===== src/rtl/toggle_req_rx.sv =====
// Receive side of a toggle request/acknowledge handshake: synchronizes the sender's
// request toggle, captures its payload and presents it downstream with valid/ready.
module toggle_req_rx #(
  parameter int WIDTH       = 8,
  parameter int SYNC_STAGES = 2
) (
  input  logic             clk,
  input  logic             rst,
  input  logic             req_tgl,
  input  logic [WIDTH-1:0] req_data,
  input  logic             out_ready,
  output logic [WIDTH-1:0] out_data,
  output logic             out_valid,
  output logic             ack_tgl,
  output logic             busy,
  output logic             overrun,
  output logic [7:0]       xfer_cnt
);

  typedef enum logic [1:0] {
    IDLE    = 2'd0,
    CAPTURE = 2'd1,
    HOLD    = 2'd2
  } state_e;

  state_e                 state_q, state_d;
  logic [SYNC_STAGES-1:0] sync_q;
  logic                   req_prev_q, req_prev_d;
  logic [WIDTH-1:0]       out_data_q, out_data_d;
  logic                   out_valid_q, out_valid_d;
  logic                   ack_q, ack_d;
  logic                   overrun_q, overrun_d;
  logic [7:0]             cnt_q, cnt_d;
  logic                   req_s;
  logic                   event_s;

  assign req_s   = sync_q[SYNC_STAGES-1];
  assign event_s = (req_s != req_prev_q);

  // Metastability chain; req_tgl is asynchronous to clk and used nowhere else.
  always_ff @(posedge clk or negedge rst) begin
    if (!rst) begin
      sync_q <= '0;
    end else begin
      sync_q <= {sync_q[SYNC_STAGES-2:0], req_tgl};
    end
  end

  // State and output registers.
  always_ff @(posedge clk or negedge rst) begin
    if (!rst) begin
      state_q     <= IDLE;
      req_prev_q  <= 1'b0;
      out_data_q  <= '0;
      out_valid_q <= 1'b0;
      ack_q       <= 1'b0;
      overrun_q   <= 1'b0;
      cnt_q       <= 8'd0;
    end else begin
      state_q     <= state_d;
      req_prev_q  <= req_prev_d;
      out_data_q  <= out_data_d;
      out_valid_q <= out_valid_d;
      ack_q       <= ack_d;
      overrun_q   <= overrun_d;
      cnt_q       <= cnt_d;
    end
  end

  // Next-state logic; a new event seen while busy is flagged but left pending.
  always_comb begin
    state_d     = state_q;
    req_prev_d  = req_prev_q;
    out_data_d  = out_data_q;
    out_valid_d = out_valid_q;
    ack_d       = ack_q;
    overrun_d   = overrun_q;
    cnt_d       = cnt_q;
    case (state_q)
      IDLE: begin
        if (event_s) begin
          state_d    = CAPTURE;
          req_prev_d = req_s;
        end else begin
          state_d = IDLE;
        end
      end
      CAPTURE: begin
        out_data_d  = req_data;
        out_valid_d = 1'b1;
        state_d     = HOLD;
        if (event_s) begin
          overrun_d = 1'b1;
        end else begin
          overrun_d = overrun_q;
        end
      end
      HOLD: begin
        if (event_s) begin
          overrun_d = 1'b1;
        end else begin
          overrun_d = overrun_q;
        end
        if (out_ready) begin
          out_valid_d = 1'b0;
          ack_d       = ~ack_q;
          cnt_d       = cnt_q + 8'd1;
          state_d     = IDLE;
        end else begin
          state_d = HOLD;
        end
      end
      default: begin
        state_d     = IDLE;
        out_valid_d = 1'b0;
      end
    endcase
  end

  assign busy      = (state_q != IDLE);
  assign out_data  = out_data_q;
  assign out_valid = out_valid_q;
  assign ack_tgl   = ack_q;
  assign overrun   = overrun_q;
  assign xfer_cnt  = cnt_q;

endmodule


===== config.mk =====
export PLATFORM = ihp-sg13g2
export DESIGN_NAME = toggle_req_rx
export DESIGN_NICKNAME = d
export VERILOG_FILES = /design/src/rtl/toggle_req_rx.sv
export SDC_FILE = /design/constraint.sdc
export NUM_CORES = 1
export LEC_CHECK = 0
export BUFFER_PORTS_ARGS = -buffer_cell sg13g2_buf_4
export CAP_MARGIN = 0
export CORE_MARGIN = 22
export CORE_UTILIZATION = 30
export DETAILED_ROUTE_END_ITERATION = 6
export GPL_ROUTABILITY_DRIVEN = 0
export PLACE_DENSITY = 0.5
export SLEW_MARGIN = 10
export SYNTH_ARGS = -nofsm -noshare
export SYNTH_HDL_FRONTEND = slang
export SYNTH_SLANG_ARGS = --single-unit

===== constraint.sdc =====
create_clock -name clk -period 0.85 [get_ports clk]
set_input_delay 0 -clock clk [delete_from_list [all_inputs] [get_ports clk]]
set_output_delay 0 -clock clk [all_outputs]
set_load 0.005 [all_outputs]

==> impl_metrics.json, run 1 <==
{
  "status": "finished clean",
  "fin_skew_ns": 0.00286,
  "wl_metal2_mm": 1.63,
  "tritoncts": "done",
  "grt_use_total": 0.0321,
  "start_util": 0.318,
  "yosysTopAreaCell": "dfrbpq_1",
  "core-area_um2": 5410,
  "tns_ns": 0,
  "wl_metal4_um": 0,
  "finalWirelength_mm": 3.16,
  "drt_first_pass_iters": 3,
  "drtIter0Drc": 20,
  "n_tap_cell": 0,
  "clk_path_buf_depth": 2,
  "dp_hpwl_mm": 2.50,
  "syn_nets": 82,
  "io_buffers": 31,
  "clk_latency_ns": 0.19,
  "grt_pass1_vias": 713,
  "overflow": 0,
  "grt_max_degree": 9,
  "synth-seq-cells": 24,
  "fmax_mhz": 1200,
  "die_area_um2": 14400,
  "htreeDepth": 2,
  "drive_gt1_frac": 0.391,
  "cp.required_ns": 0.92,
  "period_share": 0.984,
  "max-slew-margin-rel": 0.920,
  "synth_area_um2": 1720,
  "clk_pin_slew_worst_paths_ns": 0.04,
  "vias_per_cell": 4.90,
  "fillCellCount": 303,
  "cts_buffers": 5,
  "antenna_left": 0,
  "synth_area_leaders": "dfrbpq_1, mux2_1, xnor2_1, xor2_1, nor2_1",
  "cp_max_fo": 6,
  "powerDensity_nw_per_um2": 1530,
  "p_leak_nw": 200,
  "antennaDiodeCount": 0,
  "drc": 0,
  "antenna_found_initial": 0,
  "yosysWarnings": 1,
  "setup_violations": 0,
  "critPathKind": "reg -> reg",
  "synthCells": 70,
  "die_h_um": 120,
  "slew_violations": 0,
  "worst_hold_slack_ns": 0.0128,
  "detail_route.wl_per_cell_um": 24.7,
  "crit_path_start_kind": "register",
  "cts_root_buf": "buf_4",
  "wl_metal3_mm": 1.52,
  "maxCapViolCount": 0,
  "crit_path_end_kind": "register",
  "die_w_um": 120,
  "period_minus_slack_ns": 0.836,
  "drv_fanout": 0,
  "synth_seq_area_share": 0.682,
  "arrival_ns": 0.90,
  "cts_sinks": 24,
  "synthToLayoutAreaGrowth_pct": 48.2,
  "synth_top_area_share": 0.682,
  "avgSynthCellArea_um2": 24.6,
  "ys_types": 18,
  "rows": 19,
  "rsz0062_at_grt": "yes",
  "peakVddDrop_v": 0.0101,
  "grt_pass1_wl_mm": 4.74,
  "tightest_slew_ns": 0.200,
  "final_hold_viol_count": 0,
  "num_vias": 627,
  "pin_count": 32,
  "fin_nets": 142,
  "hold_path_class": "in -> async"
}
==> cells in the final DEF (no fill, tap or decap), drive strengths merged <==
master and n:
a21o 1, buf 51, dfrbpq 24, dlygate4sd3 9, inv 4, mux2 9, nand2 2, nand3 2
nand3b 1, nand4 1, nor2 4, nor2b 2, nor3 2, nor4 2, o21ai 3, or2 1
xnor2 7, xor2 3
==> synthesized netlist by cell type, drive strengths merged <==
cell type	instances
nor4	2
o21ai	3
xnor2	7
buf	2
nand3b	1
or2	1
nor3	2
nor2	4
inv	4
nor2b	2
xor2	3
nand2	2
mux2	9
a21o	1
nand4	1
dfrbpq	24
nand3	2
==> cells by family (layout without fill, tap and decap cells) <==
family	after synthesis	count (layout)	share of synthesized area
AOI/OAI and AO/OA	4	4	0.0232
xor gates and xnor gates	10	10	0.0842
buffers and inverters	6	64	0.0263
DFF	24	24	0.682
muxes	9	9	0.0947
and+or+nand+nor	17	17	0.0895
==> metrics by stage <==
| stage | utilization | cell area [µm²] | instances | power, W | worst slack (ns) |
|---|---|---|---|---|---|
| floorplan | - | 1720 | 70 | 0.00272 | 0.0262 |
| global placement | 0.418 | 2260 | 112 | 0.00342 | -0.000264 |
| detailed placement | 0.418 | 2260 | 112 | 0.00344 | -0.0268 |
| CTS | 0.455 | 2460 | 125 | 0.00392 | 0.000165 |
| global route | 0.472 | 2550 | 128 | 0.00413 | -0.0458 |
| finish | 0.472 | 2550 | 128 | 0.00391 | 0.0140 |
==> timing repair <==
action,CTS,global route
cloned,0,0
hold buffers,7,2
pin swaps,0,2
endpoints found under the setup margin,2,13
setup buffers,1,1
resized for setup,0,10
endpoints found under the hold margin,7,2
==> final timing paths <==
path | from | to | slack, ns | depth (start not counted)
max | state_q[0] | xfer_cnt[6] | 0.01 | 4
min reg2reg | sync_q[0] | sync_q[1] | 0.20 | 0
min in group clk | out_ready | xfer_cnt[1] | 0.01 | 3
max in group asynchronous | rst | out_data[2] | 0.58 | 2
min | rst | out_data[7] | 0.01 | 1
max reg2reg | state_q[0] | xfer_cnt[6] | 0.01 | 4
==> critical path, cell delays in order (launching register included) <==
cell and delay, ns:
dfrbpq_2 0.20, nand3b_1 0.10, buf_4 0.11, nor4_2 0.17, xor2_1 0.13
==> state kept, by name, summed over array words and instances, names as in the netlist <==
name / count
ack_tgl: 1
out_data: 8
out_valid: 1
overrun: 1
req_prev_q: 1
state_q: 2
sync_q: 2
xfer_cnt: 8
==> area by class of cell <==
type | instances | area [µm²] | share of cell area
flip-flops and latches | 24 | 1180 | 0.462
repair buffers | 55 | 735 | 0.288
multi-input cells | 40 | 546 | 0.214
clock buffers | 5 | 72.6 | 0.0284
inverters | 4 | 21.8 | 0.00852
==> where the power goes <==
part	switching (W)	total [W]	internal [W]
clock	0.000225	0.000442	0.000217
combinational	0.000418	0.00122	0.000800
sequential	0.000149	0.00225	0.00210
==> per-layer routing <==
| metal | track usage | vias up | part of all wire |
|---|---|---|---|
| Metal3 | 0.0577 | 0 | 0.48 |
| Metal4 | 0 | 0 | 0 |
| Metal2 | 0.0721 | 256 | 0.52 |
| Metal1 | - | 371 | - |
| Metal5 | 0 | - | 0 |
Note: power is estimated with default switching activity, not from simulation.
==> run 2, diff against run 1 <==
==> constraint.sdc (replaced) <==
create_clock -name clk -period 0.85 [get_ports clk]
set_input_delay 0.1275 -clock clk [delete_from_list [all_inputs] [get_ports clk]]
set_output_delay 0.1275 -clock clk [all_outputs]
set_load 0.005 [all_outputs]
==> run 2 against run 1 <==
Register-to-register slack gained 0.02 ns; critical endpoint is now busy; critical path depth decreased by 1; sequential power hardly changed.
==> impl_metrics.json, run 2 (synthesized netlist as in run 1, its figures left out) <==
{
  "status": "finished clean",
  "grt_use_total": 0.0328,
  "detail_route.wl_per_cell_um": 25.1,
  "finalWirelength_mm": 3.04,
  "p_total_w": 0.00387,
  "tns_ns": 0,
  "final_hold_viol_count": 0,
  "crit_path_cell_trace": "buf_2 > or2_2 > buf_4",
  "antennaDiodeCount": 0,
  "critPathKind": "reg -> out",
  "drive_gt1_frac": 0.388,
  "mostFrequentLayoutCells": "buf_4, dfrbpq_1, buf_1, mux2_1, xnor2_1",
  "r2r-end": "xfer_cnt[7]",
  "min_from": "req_data[2]",
  "rows": 19,
  "r2r_slack_ns": 0.03,
  "slew_violations": 0,
  "htreeDepth": 2,
  "die_h_um": 120,
  "fmax_mhz": 1200,
  "peakVddDrop_v": 0.0116,
  "final_util": 0.447,
  "worstReg2RegStart": "state_q[1]",
  "die_area_um2": 14400,
  "die_w_um": 120,
  "cts_root_buf": "buf_4",
  "grt_pass1_wl_mm": 4.86,
  "p_leak_nw": 201,
  "worst_hold_slack_ns": 0.126,
  "dp_hpwl_mm": 2.45,
  "hold_end": "out_data[2]",
  "crit_path_start_kind": "register",
  "whs_path_depth": 2,
  "n_tap_cell": 0,
  "powerDensity_nw_per_um2": 1600,
  "fin_nets": 135,
  "maxCapViolCount": 0,
  "tritoncts": "done",
  "drc": 0,
  "core-area_um2": 5410,
  "tightest_slew_ns": 0.144,
  "drv_fanout": 0,
  "antenna_found_initial": 0,
  "start_util": 0.318,
  "clk_latency_ns": 0.19,
  "cp_max_fo": 6,
  "cpMaxStageDelayCell": "dfrbpq_1",
  "layout_commonest_cell": "buf_4",
  "overflow": 0,
  "num_vias": 622,
  "arrival_ns": 0.70,
  "crit_path_end_kind": "output port",
  "period_share": 0.977,
  "reg2reg_depth": 4,
  "antenna_left": 0,
  "setup_violations": 0,
  "clk_path_buf_depth": 2,
  "clk_pin_slew_worst_paths_ns": 0.04,
  "max-slew-margin-rel": 0.943,
  "hold_path_class": "in -> reg",
  "cp.required_ns": 0.72,
  "cts_sinks": 24,
  "vias_per_cell": 5.14,
  "drtIter0Drc": 14,
  "grt_pass1_vias": 728,
  "synthToLayoutAreaGrowth_pct": 40.4,
  "max_stage_delay_ns": 0.18,
  "pin_count": 32,
  "drt_first_pass_iters": 3,
  "io_buffers": 31,
  "period_minus_slack_ns": 0.831,
  "rsz0062_at_grt": "yes",
  "cts_buffers": 5,
  "crit_buf_inv": 2,
  "grt_max_degree": 9,
  "critical_path.top_delay_family": "flip-flops",
  "fin_skew_ns": 0.00310
}
==> run 2: layout make-up <==
| class | count | area [µm²] |
|---|---|---|
| clock buffer | 5 | 72.6 |
| timing repair buffer | 48 | 619 |
| multi-input combinational | 40 | 532 |
| fill | 331 | 2990 |
| sequential | 24 | 1180 |
| inverter | 4 | 21.8 |
==> run 2: worst max-delay path by stage <==
stage,from,end,cells past startpoint
after floorplan,state_q[0],xfer_cnt[7],4
after global placement,out_ready,xfer_cnt[7],5
after detailed placement,state_q[0],out_data[6],4
after CTS,state_q[0],busy,3
after global routing,state_q[0],busy,3
final,state_q[0],busy,3
==> run 2: worst register-to-register path: cells and delay by family, from the launching register on <==
family                 cells  stage delay (ns)
XOR/XNOR                   1             0.13
buffers and inverters      1             0.11
flip-flops                 1             0.20
AND/OR/NAND/NOR            2             0.25
==> run 2: power breakdown <==
group / total, W / switching [W] / internal [W]
clock: 0.000438 / 0.000222 / 0.000217
combinational: 0.00120 / 0.000410 / 0.000791
sequential: 0.00223 / 0.000143 / 0.00209
total: 0.00387 / 0.000774 / 0.00310
==> run 2: timing repair <==
action                                  in CTS  in global routing
endpoints found under the setup margin       1                 14
endpoints found under the hold margin        0                  1
hold buffers                                 0                  1
resized for setup                            1                  3
pin swaps                                    1                  3
setup buffers                                0                  1
==> run 2: through the flow <==
step	cell area, µm²	setup WS [ns]	cells
after floorplan	1720	0.0262	70
after global placement	2290	-0.000900	114
after detailed placement	2290	0.0160	114
after CTS	2370	0.00800	119
after global routing	2420	-0.0363	121
final	2420	0.0195	121
==> run 2: layer usage <==
metal,global-route usage,share of wire,routed length (µm)
Metal4,0,0.0049,15
Metal2,0.0728,0.49,1490
Metal3,0.0597,0.50,1540
Metal5,0,0,0
==> run 3, diff against run 2 <==
- PLACE_DENSITY: 0.5 -> 0.48
- clock period: 0.85 -> 0.8 ns (I/O delays scaled with it)
==> run 3 against run 2 <==
The run now ends with negative setup slack unresolved; sequential power up 8%; first-iteration DRC count up 29%; critical endpoint unchanged; die area stayed put; hold slack worse by 0.0086 ns; design area grew 3.4%; via count increased by 3.4%.
==> impl_metrics.json, run 3 (synthesized netlist as in run 1, its figures left out) <==
{
  "status": "finished, violations left",
  "failed_checks": "negative setup slack",
  "highest_layer": "Metal4",
  "peakVddDrop_v": 0.0165,
  "drt_first_pass_iters": 4,
  "n_tap_cell": 0,
  "synthToLayoutAreaGrowth_pct": 45.3,
  "cts_buffers": 5,
  "grt_pass1_wl_mm": 5.01,
  "p_leak_nw": 198,
  "io_buffers": 31,
  "start_util": 0.318,
  "tightest_slew_ns": 0.170,
  "die_h_um": 120,
  "pin_count": 32,
  "pre_cts_slack_ns": -0.00289,
  "wl_metal2_mm": 1.61,
  "maxCapViolCount": 0,
  "powerDensity_nw_per_um2": 1690,
  "num_vias": 643,
  "overflow": 0,
  "dp_hpwl_mm": 2.50,
  "clkPwrFrac": 0.110,
  "antenna_found_initial": 0,
  "cp_max_fo": 4,
  "drv_fanout": 0,
  "drive_gt1_frac": 0.421,
  "cts_root_buf": "buf_4",
  "grt_max_degree": 9,
  "p_sw_frac": 0.204,
  "detail_route.wl_per_cell_um": 25.2,
  "cp.required_ns": 0.68,
  "wl_metal3_mm": 1.56,
  "die_area_um2": 14400,
  "rows": 19,
  "die_w_um": 120,
  "rsz0062_at_grt": "yes",
  "grt_use_total": 0.0339,
  "clk_latency_ns": 0.19,
  "min_from": "req_data[4]",
  "seqPwrFrac": 0.566,
  "period_share": 1.01,
  "wl_metal4_um": 5,
  "core-area_um2": 5410,
  "period_minus_slack_ns": 0.810,
  "p_sw_w": 0.000865,
  "slew_violations": 0,
  "grt_pass1_vias": 769,
  "mostFrequentLayoutCells": "buf_4, dfrbpq_1, buf_1, mux2_1, xnor2_1",
  "cts_sinks": 24,
  "setup_violations": 2,
  "final_hold_viol_count": 0,
  "crit_path_end_kind": "output port",
  "htreeDepth": 2,
  "drc": 0,
  "combPwrFrac": 0.324,
  "final_util": 0.463,
  "vias_per_cell": 5.10,
  "antennaDiodeCount": 0,
  "worstReg2RegStart": "state_q[1]",
  "timing.final.ws_setup_ns": -0.0102,
  "arrival_ns": 0.69,
  "layout_commonest_cell": "buf_4",
  "drtIter0Drc": 18,
  "fin_nets": 140,
  "max-slew-margin-rel": 0.932,
  "hold_path_class": "in -> reg",
  "design_area_um2": 2500,
  "fmax_mhz": 1230,
  "clk_pin_slew_worst_paths_ns": 0.04,
  "critPathKind": "reg -> out",
  "fin_skew_ns": 0.00235,
  "crit_path_start_kind": "register",
  "p_int_w": 0.00338,
  "antenna_left": 0,
  "tritoncts": "done",
  "finalWirelength_mm": 3.17,
  "placedInstanceArea_um2": 2320,
  "startpoint": "state_q[1]",
  "clk_path_buf_depth": 2
}
==> run 3: cell count changes in the layout (fill, tap and decap cells not counted), sizes merged <==
cell | before | now
buf | 52 | 57
==> run 3: what timing repair did <==
| action | in CTS | in global routing |
|---|---|---|
| setup buffers | 4 | 1 |
| endpoints found under the hold margin | 0 | 1 |
| resized for setup | 5 | 7 |
| setup endpoints to repair | 10 | 17 |
| hold buffers | 0 | 1 |
| pin swaps | 5 | 6 |
==> run 3: power by group through the flow <==
stage,Sequential (W),Combinational [W],Clock [W]
2_1_floorplan,0.00242,0.000483,0
3_3_place_gp,0.00240,0.00127,0
3_5_place_dp,0.00241,0.00127,0
4_1_cts,0.00240,0.00134,0.000491
5_1_grt,0.00244,0.00150,0.000531
6_report,0.00240,0.00137,0.000467
==> run 3: final timing paths <==
| kind | to | slack (ns) | depth (start not counted) |
|---|---|---|---|
| hold reg to reg | sync_q[1] | 0.20 | 0 |
| hold / removal | out_data[4] | 0.12 | 2 |
| max in group asynchronous | ack_tgl | 0.43 | 2 |
| setup reg to reg | xfer_cnt[6] | 0 | 4 |
| setup / recovery | busy | -0.01 | 3 |
| min in group asynchronous | out_data[4] | 0.14 | 1 |
==> run 3: per-stage QoR <==
| step | total power, W | cells | TNS (ns) | hold slack (ns) |
|---|---|---|---|---|
| floorplan | 0.00290 | 70 | 0 | 0.152 |
| global route | 0.00447 | 126 | -0.152 | 0.101 |
| finish | 0.00424 | 126 | -0.0140 | 0.117 |
| CTS | 0.00424 | 124 | -0.0228 | 0.00560 |
| global placement | 0.00367 | 115 | 0 | 0.185 |
| detailed placement | 0.00368 | 115 | -0.00289 | 0.184 |
==> run 3: per-layer routing <==
metal / global-route usage / vias to the layer above
Metal1: - / 365
Metal5: 0 / -
Metal3: 0.0592 / 2
Metal2: 0.0789 / 276
Metal4: 0 / 0
==> run 3: worst max-delay path, stage by stage (launching register included) <==
cell,delay [ns]
dfrbpq_2,0.21
buf_8,0.08
or2_2,0.13
buf_4,0.08
==> run 3: layout make-up <==
class	count	area, µm²
clock buffers	5	72.6
fillers	328	2910
inverters	4	21.8
multi-input cells	40	550
flip-flops and latches	24	1180
repair buffers	53	680
